--- config.mk ---
export PLATFORM = ihp-sg13g2
export DESIGN_NAME = fetch_pair
export DESIGN_NICKNAME = d
export VERILOG_FILES = /design/src/rtl/fetch_pkg.sv /design/src/rtl/fetch_predecode.sv /design/src/rtl/fetch_pair.sv
export SDC_FILE = /design/constraint.sdc
export NUM_CORES = 1
export LEC_CHECK = 0
export BUFFER_PORTS_ARGS = -buffer_cell sg13g2_buf_2
export CAP_MARGIN = 40
export CELL_PAD_IN_SITES_DETAIL_PLACEMENT = 1
export CELL_PAD_IN_SITES_GLOBAL_PLACEMENT = 1
export CORE_UTILIZATION = 30
export CTS_CLUSTER_DIAMETER = 60
export CTS_CLUSTER_SIZE = 7
export DETAILED_ROUTE_END_ITERATION = 12
export MAX_ROUTING_LAYER = Metal4
export PLACE_DENSITY_LB_ADDON = 0.3
export SYNTH_ARGS = -nofsm -noshare
export SYNTH_HDL_FRONTEND = slang
export SYNTH_HIERARCHICAL = 1
export SYNTH_SLANG_ARGS = --single-unit
--- constraint.sdc ---
create_clock -name clk -period 1.8 [get_ports clk]
set_input_delay 0.18 -clock clk [delete_from_list [all_inputs] [get_ports clk]]
set_output_delay 0.18 -clock clk [all_outputs]
set_load 0.05 [all_outputs]
--- src/rtl/fetch_pkg.sv ---
// Shared definitions for the dual-wide fetch stage: opcodes, issue codes, FSM states, slot record.
// Optional STATIC_PRED_EN selects static branch prediction in fetch_predecode.
package fetch_pkg;

  localparam logic [6:0] OP_BRANCH = 7'b1100011;
  localparam logic [6:0] OP_JAL    = 7'b1101111;

  localparam logic [1:0] ISSUE_NONE = 2'b00;
  localparam logic [1:0] ISSUE_ONE  = 2'b01;
  localparam logic [1:0] ISSUE_TWO  = 2'b11;

  typedef enum logic [1:0] {
    ST_RUN  = 2'd0,
    ST_WAIT = 2'd1,
    ST_HOLD = 2'd2,
    ST_DROP = 2'd3
  } fetch_state_e;

  typedef struct packed {
    logic [31:0] inst;
    logic [31:0] pc;
    logic [31:0] npc;
    logic        isbranch;
    logic        taken;
  } slot_t;

  function automatic logic [31:0] imm_b(input logic [31:0] inst);
    return {{19{inst[31]}}, inst[31], inst[7], inst[30:25], inst[11:8], 1'b0};
  endfunction

  function automatic logic [31:0] imm_j(input logic [31:0] inst);
    return {{11{inst[31]}}, inst[31], inst[19:12], inst[20], inst[30:21], 1'b0};
  endfunction

endpackage

--- src/rtl/fetch_predecode.sv ---
// Combinational predecode of one fetched word: branch/JAL detect, static prediction, next PC.
// Prediction only when STATIC_PRED_EN is defined; otherwise npc is always pc+4.
module fetch_predecode
  import fetch_pkg::*;
(
  input  logic [31:0] i_inst,
  input  logic [31:0] i_pc,
  output logic        o_isbranch,
  output logic        o_taken,
  output logic [31:0] o_npc
);

  logic        w_is_b;
  logic        w_is_j;
  logic [31:0] w_imm;

  assign w_is_b     = (i_inst[6:0] == OP_BRANCH);
  assign w_is_j     = (i_inst[6:0] == OP_JAL);
  assign o_isbranch = w_is_b | w_is_j;
  assign w_imm      = w_is_j ? imm_j(i_inst) : imm_b(i_inst);

`ifdef STATIC_PRED_EN
  // Backward B-type (sign bit of the immediate is inst[31]) and every JAL predicted taken.
  assign o_taken = w_is_j | (w_is_b & i_inst[31]);
`else
  assign o_taken = 1'b0;
`endif

  assign o_npc = i_pc + (o_taken ? w_imm : 32'd4);

endmodule

--- src/rtl/fetch_pair.sv ---
// Dual-wide fetch stage: owns the PC, fetches aligned 64-bit pairs, predecodes and forms issue groups.
// STATIC_PRED_EN (in fetch_predecode) enables taken-branch prediction and slot-2 drop.
module fetch_pair
  import fetch_pkg::*;
#(
  parameter logic [31:0] RESET_PC = 32'h0000_0000
)(
  input  logic        clk,
  input  logic        rst_n,
  input  logic        flush,
  input  logic [31:0] redirect_pc,
  input  logic        stop,
  output logic        imem_req,
  output logic [31:0] imem_addr,
  input  logic        imem_rvalid,
  input  logic [63:0] imem_rdata,
  output logic [1:0]  issue,
  output logic [31:0] out1_inst,
  output logic [31:0] out1_pc,
  output logic [31:0] out1_npc,
  output logic [31:0] out2_inst,
  output logic [31:0] out2_pc,
  output logic [31:0] out2_npc,
  output logic        isbranch1,
  output logic        br_taken1,
  output logic        isbranch2,
  output logic        br_taken2
);

  fetch_state_e r_state, w_state_nxt;
  logic [31:0]  r_pc;
  logic [1:0]   r_issue;
  slot_t        r_s1, r_s2;

  logic         w_pending, w_consume, w_req, w_load, w_outstanding;
  logic [31:0]  w_pc_lo, w_pc_hi;
  logic         w_lo_isb, w_lo_tk, w_hi_isb, w_hi_tk;
  logic [31:0]  w_lo_npc, w_hi_npc;
  slot_t        w_lo, w_hi, w_g_s1, w_g_s2;
  logic [1:0]   w_g_issue;
  logic [31:0]  w_g_next_pc;
  logic         w_unused;

  assign w_pending = (r_issue != ISSUE_NONE);
  assign w_consume = w_pending & ~stop;
  assign w_pc_lo   = {r_pc[31:3], 3'b000};
  assign w_pc_hi   = {r_pc[31:3], 3'b100};
  assign w_unused  = ^r_pc[1:0];

  // A stalled group keeps RUN from issuing, so a response never lands on top of it.
  assign w_req     = (r_state == ST_RUN) & ~(w_pending & stop);
  assign imem_req  = w_req & rst_n;
  assign imem_addr = w_pc_lo;

  fetch_predecode u_pd_lo (
    .i_inst     (imem_rdata[31:0]),
    .i_pc       (w_pc_lo),
    .o_isbranch (w_lo_isb),
    .o_taken    (w_lo_tk),
    .o_npc      (w_lo_npc)
  );

  fetch_predecode u_pd_hi (
    .i_inst     (imem_rdata[63:32]),
    .i_pc       (w_pc_hi),
    .o_isbranch (w_hi_isb),
    .o_taken    (w_hi_tk),
    .o_npc      (w_hi_npc)
  );

  assign w_lo = '{inst: imem_rdata[31:0],  pc: w_pc_lo, npc: w_lo_npc,
                  isbranch: w_lo_isb, taken: w_lo_tk};
  assign w_hi = '{inst: imem_rdata[63:32], pc: w_pc_hi, npc: w_hi_npc,
                  isbranch: w_hi_isb, taken: w_hi_tk};

  // Single instructions always travel in slot 2; slot 1 is only used for a full pair.
  always_comb begin
    w_g_s1      = '0;
    w_g_s2      = w_hi;
    w_g_issue   = ISSUE_ONE;
    w_g_next_pc = w_hi.npc;
    if (!r_pc[2]) begin
      if (w_lo.taken) begin
        w_g_s2      = w_lo;
        w_g_next_pc = w_lo.npc;
      end else begin
        w_g_s1    = w_lo;
        w_g_issue = ISSUE_TWO;
      end
    end
  end

  always_comb begin
    w_state_nxt   = r_state;
    w_load        = 1'b0;
    w_outstanding = ((r_state == ST_WAIT) || (r_state == ST_DROP)) ? ~imem_rvalid : w_req;
    case (r_state)
      ST_RUN:  w_state_nxt = w_req ? ST_WAIT : ST_HOLD;
      ST_WAIT: begin
        if (imem_rvalid) begin
          w_load      = 1'b1;
          w_state_nxt = ST_RUN;
        end
      end
      ST_HOLD: if (!stop) w_state_nxt = ST_RUN;
      ST_DROP: if (imem_rvalid) w_state_nxt = ST_RUN;
      default: w_state_nxt = ST_RUN;
    endcase
    if (flush) begin
      w_load      = 1'b0;
      w_state_nxt = w_outstanding ? ST_DROP : ST_RUN;
    end
  end

  always_ff @(posedge clk or negedge rst_n) begin
    if (!rst_n) begin
      r_state <= ST_RUN;
    end else begin
      r_state <= w_state_nxt;
    end
  end

  // Next fetch PC advances at load time so the following request overlaps the pending group.
  always_ff @(posedge clk or negedge rst_n) begin
    if (!rst_n) begin
      r_pc    <= RESET_PC;
      r_issue <= ISSUE_NONE;
      r_s1    <= '0;
      r_s2    <= '0;
    end else if (flush) begin
      r_pc    <= redirect_pc;
      r_issue <= ISSUE_NONE;
      r_s1    <= '0;
      r_s2    <= '0;
    end else if (w_load) begin
      r_pc    <= w_g_next_pc;
      r_issue <= w_g_issue;
      r_s1    <= w_g_s1;
      r_s2    <= w_g_s2;
    end else if (w_consume) begin
      r_issue <= ISSUE_NONE;
      r_s1    <= '0;
      r_s2    <= '0;
    end
  end

  assign issue     = r_issue;
  assign out1_inst = r_s1.inst;
  assign out1_pc   = r_s1.pc;
  assign out1_npc  = r_s1.npc;
  assign isbranch1 = r_s1.isbranch;
  assign br_taken1 = r_s1.taken;
  assign out2_inst = r_s2.inst;
  assign out2_pc   = r_s2.pc;
  assign out2_npc  = r_s2.npc;
  assign isbranch2 = r_s2.isbranch;
  assign br_taken2 = r_s2.taken;

endmodule
==> results of run 1 <==
## cell usage after synthesis (5+ instances only)
library cell | number | area, um2
nand2_1 | 232 | 1684
dfrbpq_1 | 224 | 10970
inv_1 | 137 | 745.7
o21ai_1 | 96 | 870.9
a22oi_1 | 66 | 716.0
mux2_1 | 65 | 1179
buf_1 | 55 | 399.2
xnor2_1 | 48 | 696.7
and2_1 | 35 | 317.5
a21o_1 | 32 | 406.4
nand4_1 | 24 | 261.3
buf_2 | 21 | 190.5
nand3_1 | 20 | 181.4
buf_8 | 19 | 448.2
xor2_1 | 12 | 174.2
buf_4 | 8 | 116.1
and4_1 | 6 | 87.09
nor2_1 | 5 | 36.29
## worst max-delay path: stages (launching register included)
cell      delay (ps)
dfrbpq_1         260
nand4_1          330
nor4_2           360
nand4_1          190
xnor2_1          120
mux2_1           120
nand2_1           60
nand2_1           60
## per-layer routing
layer	GRT usage [%]	vias to the layer above	share of wire, %
Metal1	-	4748	-
Metal2	18.01	4307	50
Metal3	14.19	72	50
Metal4	0	0	0.72
Metal5	-	-	0
## sequential cells by signal, summed over array words and instances, names as in the netlist
register and flops:
isbranch2 1, out2_pc 30, br_taken2 1, r_state 2
out1_npc 32, issue 2, r_pc 30, out2_npc 32
out1_inst 32, out1_pc 29, out2_inst 32, isbranch1 1
## where the power goes
group	internal [mW]	switching (mW)
logic	1.12	2.22
clock network	3.94	1.79
registers	7.55	0.262
## area by class of cell
class	instances	area (um2)	share of cell area (%)
Multi-Input combinational cell	664	6897	27.23
Sequential cell	224	10970	43.32
Tie cell	27	196.0	0.7736
Clock buffer	55	2212	8.732
Inverter	137	745.7	2.944
Timing Repair Buffer	483	4209	16.62
Clock inverter	13	96.16	0.3797
## repair_timing
action,in CTS,in global routing
endpoints found under the hold margin,0,0
setup buffers,0,3
endpoints found under the setup margin,0,4
## cell usage in the layout, fill, tap and decap left out, types with 21 or more instances in the layout
| cell | synthesis | final |
|---|---|---|
| xnor2_1 | 48 | 48 |
| buf_16 | 1 | 42 |
| buf_2 | 21 | 335 |
| and2_1 | 35 | 35 |
| tielo | 3 | 21 |
| nand4_1 | 24 | 24 |
| inv_1 | 137 | 142 |
| a22oi_1 | 66 | 66 |
| mux2_1 | 65 | 65 |
| nand2_1 | 232 | 232 |
| buf_1 | 55 | 141 |
| dfrbpq_1 | 224 | 224 |
| o21ai_1 | 96 | 96 |
| a21o_1 | 32 | 32 |
## logic make-up (layout without fill, tap and decap cells)
| group | count (synthesis) | after routing | synth area share (%) |
|---|---|---|---|
| multiplexers | 65 | 65 | 5.944 |
| XOR/XNOR | 60 | 60 | 4.389 |
| buffers and inverters | 241 | 688 | 9.803 |
| other | 4 | 27 | 0.1463 |
| flip-flops | 224 | 224 | 55.31 |
| AND/OR/NAND/NOR | 341 | 341 | 14.13 |
| AO/OA/AOI/OAI | 198 | 198 | 10.28 |
## per-stage QoR
stage	util (%)	total power [mW]
after floorplan	-	10.09
after global placement	35.33	11.13
after detailed placement	35.34	11.17
after CTS	38.89	16.91
after global routing	38.95	17.50
final	38.95	16.89
## path summary, 6_finish.rpt
path | cells past startpoint | start | slack (ps) | to
min in group asynchronous | 2 | rst_n | 270 | out2_inst[15]
setup / recovery | 7 | r_pc[15] | 170 | out2_npc[21]
hold reg to reg | 2 | out1_inst[26] | 280 | out1_inst[26]
hold / removal | 3 | imem_rdata[29] | 50 | out1_inst[29]
max in group asynchronous | 4 | rst_n | 1040 | out1_inst[28]
setup reg to reg | 7 | r_pc[15] | 170 | out2_npc[21]
==> results.py, run 1 <==
metrics = {
    "placement": {
        "hpwlAfterDp_mm": 41.66,
        "place_congestion": 0.7323,
        "post-place-ws_ps": 65.90,
        "port_buffers": 320,
        "dp_cells": 1532,
        "dpl_cell_area_mm2": 0.02298,
    },
    "final_layout": {
        "finalInstanceArea_mm2": 0.02533,
        "fillerInstances": 4533,
        "layout-drive-gt1-share_pct": 25.70,
        "layout.cells.non_filler": 1603,
        "area_delta_synth_final_pct": 27.64,
        "nNetsFinal": 1686,
        "diodes": 0,
    },
    "grt": {
        "grt_usage_pct": 11.01,
        "antenna_found_initial": 0,
        "grt_remaining_overflow": 0,
        "grt_pass1_vias": 10360,
        "grt_max_degree": 68,
        "grt_first_pass_wirelength_mm": 78.45,
    },
    "worst_setup_path": {
        "cp_data_arrival_time_ps": 1820,
        "required_ps": 1990,
        "criticalPathCategory": "reg -> reg",
        "crit_fanout": 7,
        "cp-end-kind": "register",
        "start_kind": "register",
    },
    "clock_network": {
        "clock_latency_ps": 310,
        "cts_made_buffers": 48,
        "cts_resized": 0,
        "clock-sinks": 224,
        "cts_tree": "built",
        "clk_pin_slew_ps": 20,
        "cts_buffer_depth": 3,
        "cts_hold_buf": 0,
        "htreeDepth": 3,
        "clock-root-buffer": "buf_8",
    },
    "timing": {
        "final_hold_viol_count": 0,
        "final_max_slew_viol_count": 68,
        "fmax_mhz": 614.2,
        "tightest_slew_ps": 2851,
        "rsz0062_at_grt": "no",
        "clock_skew_ps": 7.476,
        "hold_ws_ps": 53.33,
        "fanout_violations": 0,
        "finalCritPeriodShare_pct": 90.45,
        "finalSetupViolations": 0,
        "slew-limit-headroom_pct": -13.69,
        "fin_tns_setup_ps": 0,
        "fin_crit_ps": 1628,
        "setup_slack_ps": 172.0,
    },
    "synthesis": {
        "postSynthAreaPerCell_um2": 17.51,
        "synth_ff_type": "dfrbpq_1",
        "synth_area_mm2": 0.01984,
        "yosysWarnings": 5,
        "ys_ff_latch": 224,
        "ys_seq_area_share_pct": 55.31,
        "yosysUniqueCellTypes": 31,
        "synth_cells": 1133,
    },
    "floorplanning": {
        "num_rows": 67,
        "fp.dieH_um": 292.2,
        "pin_count": 332,
        "coreArea_mm2": 0.06504,
        "initial_utilization_pct": 30.51,
        "tap-cell-count": 0,
        "die_area_mm2": 0.08538,
        "die_w_um": 292.2,
    },
    "min_path": {
        "min_path_type": "in -> reg",
    },
    "power": {
        "p_leak_nw": 2506,
        "power.density_cell_area_mw_per_mm2": 666.7,
        "peakVddDrop_mv": 12.92,
    },
    "detailed_routing": {
        "metal2_length_mm": 26.00,
        "routed_wl_mm": 52.47,
        "drt_iter0_drc": 336,
        "avgRoutedWirePerCell_um": 32.73,
        "ant_nets": 0,
        "num_vias": 9127,
        "first_pass_iters": 5,
        "avgViaCountPerCell": 5.694,
        "wl_metal4_um": 379,
        "route.detailed.drc": 0,
        "wl_metal3_mm": 26.09,
    },
    "outcome": {
        "violations": "max-slew violations",
        "run_status": "finished, violations left",
    },
    "run": {
        "drv_cap": 0,
    },
}
Power figures use the tool's default switching activity.
==> inputs of run 2 (changes only) <==
MAX_ROUTING_LAYER = unset   (was Metal4)
SKIP_CTS_REPAIR_TIMING = 1   (was unset)
==> results.py, run 2 (synthesis results as in run 1) <==
metrics = {
    "outcome": {
        "run_status": "finished, violations left",
        "violations": "max-slew violations",
    },
    "worst_setup_path": {
        "path_buf_inv": 0,
        "start_kind": "register",
        "cp_top_family": "simple AND/OR/NAND/NOR gates",
        "r2r_start": "r_pc[15]",
        "cp.depth": 7,
        "cp_data_arrival_time_ps": 1800,
        "worstPathCellList": "nand4_1 -> nor4_2 -> nand4_1 -> xnor2_1 -> mux2_1 -> nand2_1 -> nand2_1",
        "criticalPathCategory": "reg -> reg",
        "worst_setup_path_endpoint": "out2_npc[21]",
        "crit_fanout": 7,
        "cp_slowest_cell": "nor4_2",
        "crit_start": "r_pc[15]",
        "required_ps": 1990,
        "cp-end-kind": "register",
        "critPathMaxStageDelay_ps": 350,
        "reg2regPathDepth": 7,
        "rrSetupSlack_ps": 190,
        "worstReg2RegEnd": "out2_npc[21]",
    },
    "clock_network": {
        "cts_tree": "built",
        "clock-root-buffer": "buf_8",
        "clock_latency_ps": 310,
        "cts_made_buffers": 48,
        "cts_buffer_depth": 3,
        "htreeDepth": 3,
        "clock-sinks": 224,
        "clk_pin_slew_ps": 20,
    },
    "placement": {
        "place_congestion": 0.5825,
        "dp_cells": 1532,
        "dpl_cell_area_mm2": 0.02298,
        "hpwlAfterDp_mm": 41.66,
        "port_buffers": 320,
    },
    "detailed_routing": {
        "avgViaCountPerCell": 5.645,
        "routed_wl_mm": 52.52,
        "wl_metal4_um": 291,
        "metal2_length_mm": 26.17,
        "ant_nets": 0,
        "avgRoutedWirePerCell_um": 32.76,
        "route.detailed.drc": 0,
        "drt_iter0_drc": 371,
        "wl_metal3_mm": 26.06,
        "highest_layer": "Metal4",
        "num_vias": 9049,
        "first_pass_iters": 4,
    },
    "run": {
        "drv_cap": 0,
    },
    "final_layout": {
        "diodes": 0,
        "regArea_mm2": 0.01097,
        "fillerInstances": 4532,
        "layout-drive-gt1-share_pct": 25.76,
        "multi_input_area_mm2": 0.006897,
        "area_delta_synth_final_pct": 27.65,
        "layout.cells.non_filler": 1603,
        "final_common_cell": "buf_2",
        "finalInstanceArea_mm2": 0.02533,
        "mostFrequentLayoutCells": "buf_2 (336), nand2_1 (232), dfrbpq_1 (224)",
        "nNetsFinal": 1686,
    },
    "timing": {
        "fin_tns_setup_ps": 0,
        "fmax_mhz": 622.5,
        "tightest_slew_ps": 2859,
        "slew-limit-headroom_pct": -14.04,
        "finalCritPeriodShare_pct": 89.24,
        "rsz0062_at_grt": "no",
        "finalSetupViolations": 0,
        "hold_ws_ps": 52.48,
        "final_max_slew_viol_count": 68,
        "final_hold_viol_count": 0,
        "fin_crit_ps": 1606,
        "fanout_violations": 0,
        "clock_skew_ps": 7.525,
    },
    "grt": {
        "grt_usage_pct": 7.977,
        "grt_pass1_vias": 10310,
        "grt_first_pass_wirelength_mm": 78.35,
        "grt_max_degree": 68,
        "antenna_found_initial": 0,
        "grt_remaining_overflow": 0,
    },
    "floorplanning": {
        "tap-cell-count": 0,
        "die_w_um": 292.2,
        "num_rows": 67,
        "coreArea_mm2": 0.06504,
        "die_area_mm2": 0.08538,
        "pin_count": 332,
        "fp.dieH_um": 292.2,
        "initial_utilization_pct": 30.51,
    },
    "power": {
        "peakVddDrop_mv": 13.00,
        "power.density_cell_area_mw_per_mm2": 666.8,
        "p_leak_nw": 2506,
        "p_total_mw": 16.89,
    },
    "min_path": {
        "hold_depth": 3,
        "min_path_type": "in -> reg",
    },
}
## run 2: cell type report
class,count,share of cell area (%)
clock buffer,55,8.731
timing repair buffer,483,16.62
tie,27,0.7736
sequential,224,43.32
multi-input combinational,664,27.23
clock inverter,13,0.3796
inverter,137,2.944
## run 2: how the worst min path moves through the flow
stage | end | startpoint | slack, ps
5_1_grt | out1_inst[12] | imem_rdata[12] | 10
2_1_floorplan | br_taken2 | rst_n | 280
3_5_place_dp | out1_inst[20] | out1_inst[20] | 280
6_report | out1_inst[26] | imem_rdata[26] | 50
4_1_cts | out1_inst[30] | imem_rdata[30] | 20
3_3_place_gp | out1_inst[11] | out1_inst[11] | 270
## run 2: power breakdown
group          internal (mW)  switching [mW]
registers               7.55           0.263
clock network           3.94            1.79
logic                   1.12            2.22
## run 2: stage by stage
step           setup slack (ps)  util (%)
2_1_floorplan             372.0         -
3_3_place_gp              61.84     35.33
3_5_place_dp              65.90     35.34
4_1_cts                   33.55     38.89
5_1_grt                   69.38     38.95
6_report                  193.7     38.95
## run 2: worst register-to-register path, delay by kind of cell, from the launching register on
family | cells | stage delay [ps]
mux | 1 | 120
simple gates | 5 | 980
flops | 1 | 260
xor+xnor | 1 | 120
## run 2: metal layers
metal   track usage [%]  vias up
Metal5                0        -
Metal4                0        0
Metal3            14.19       43
Metal2            18.01     4262
Metal1                -     4744
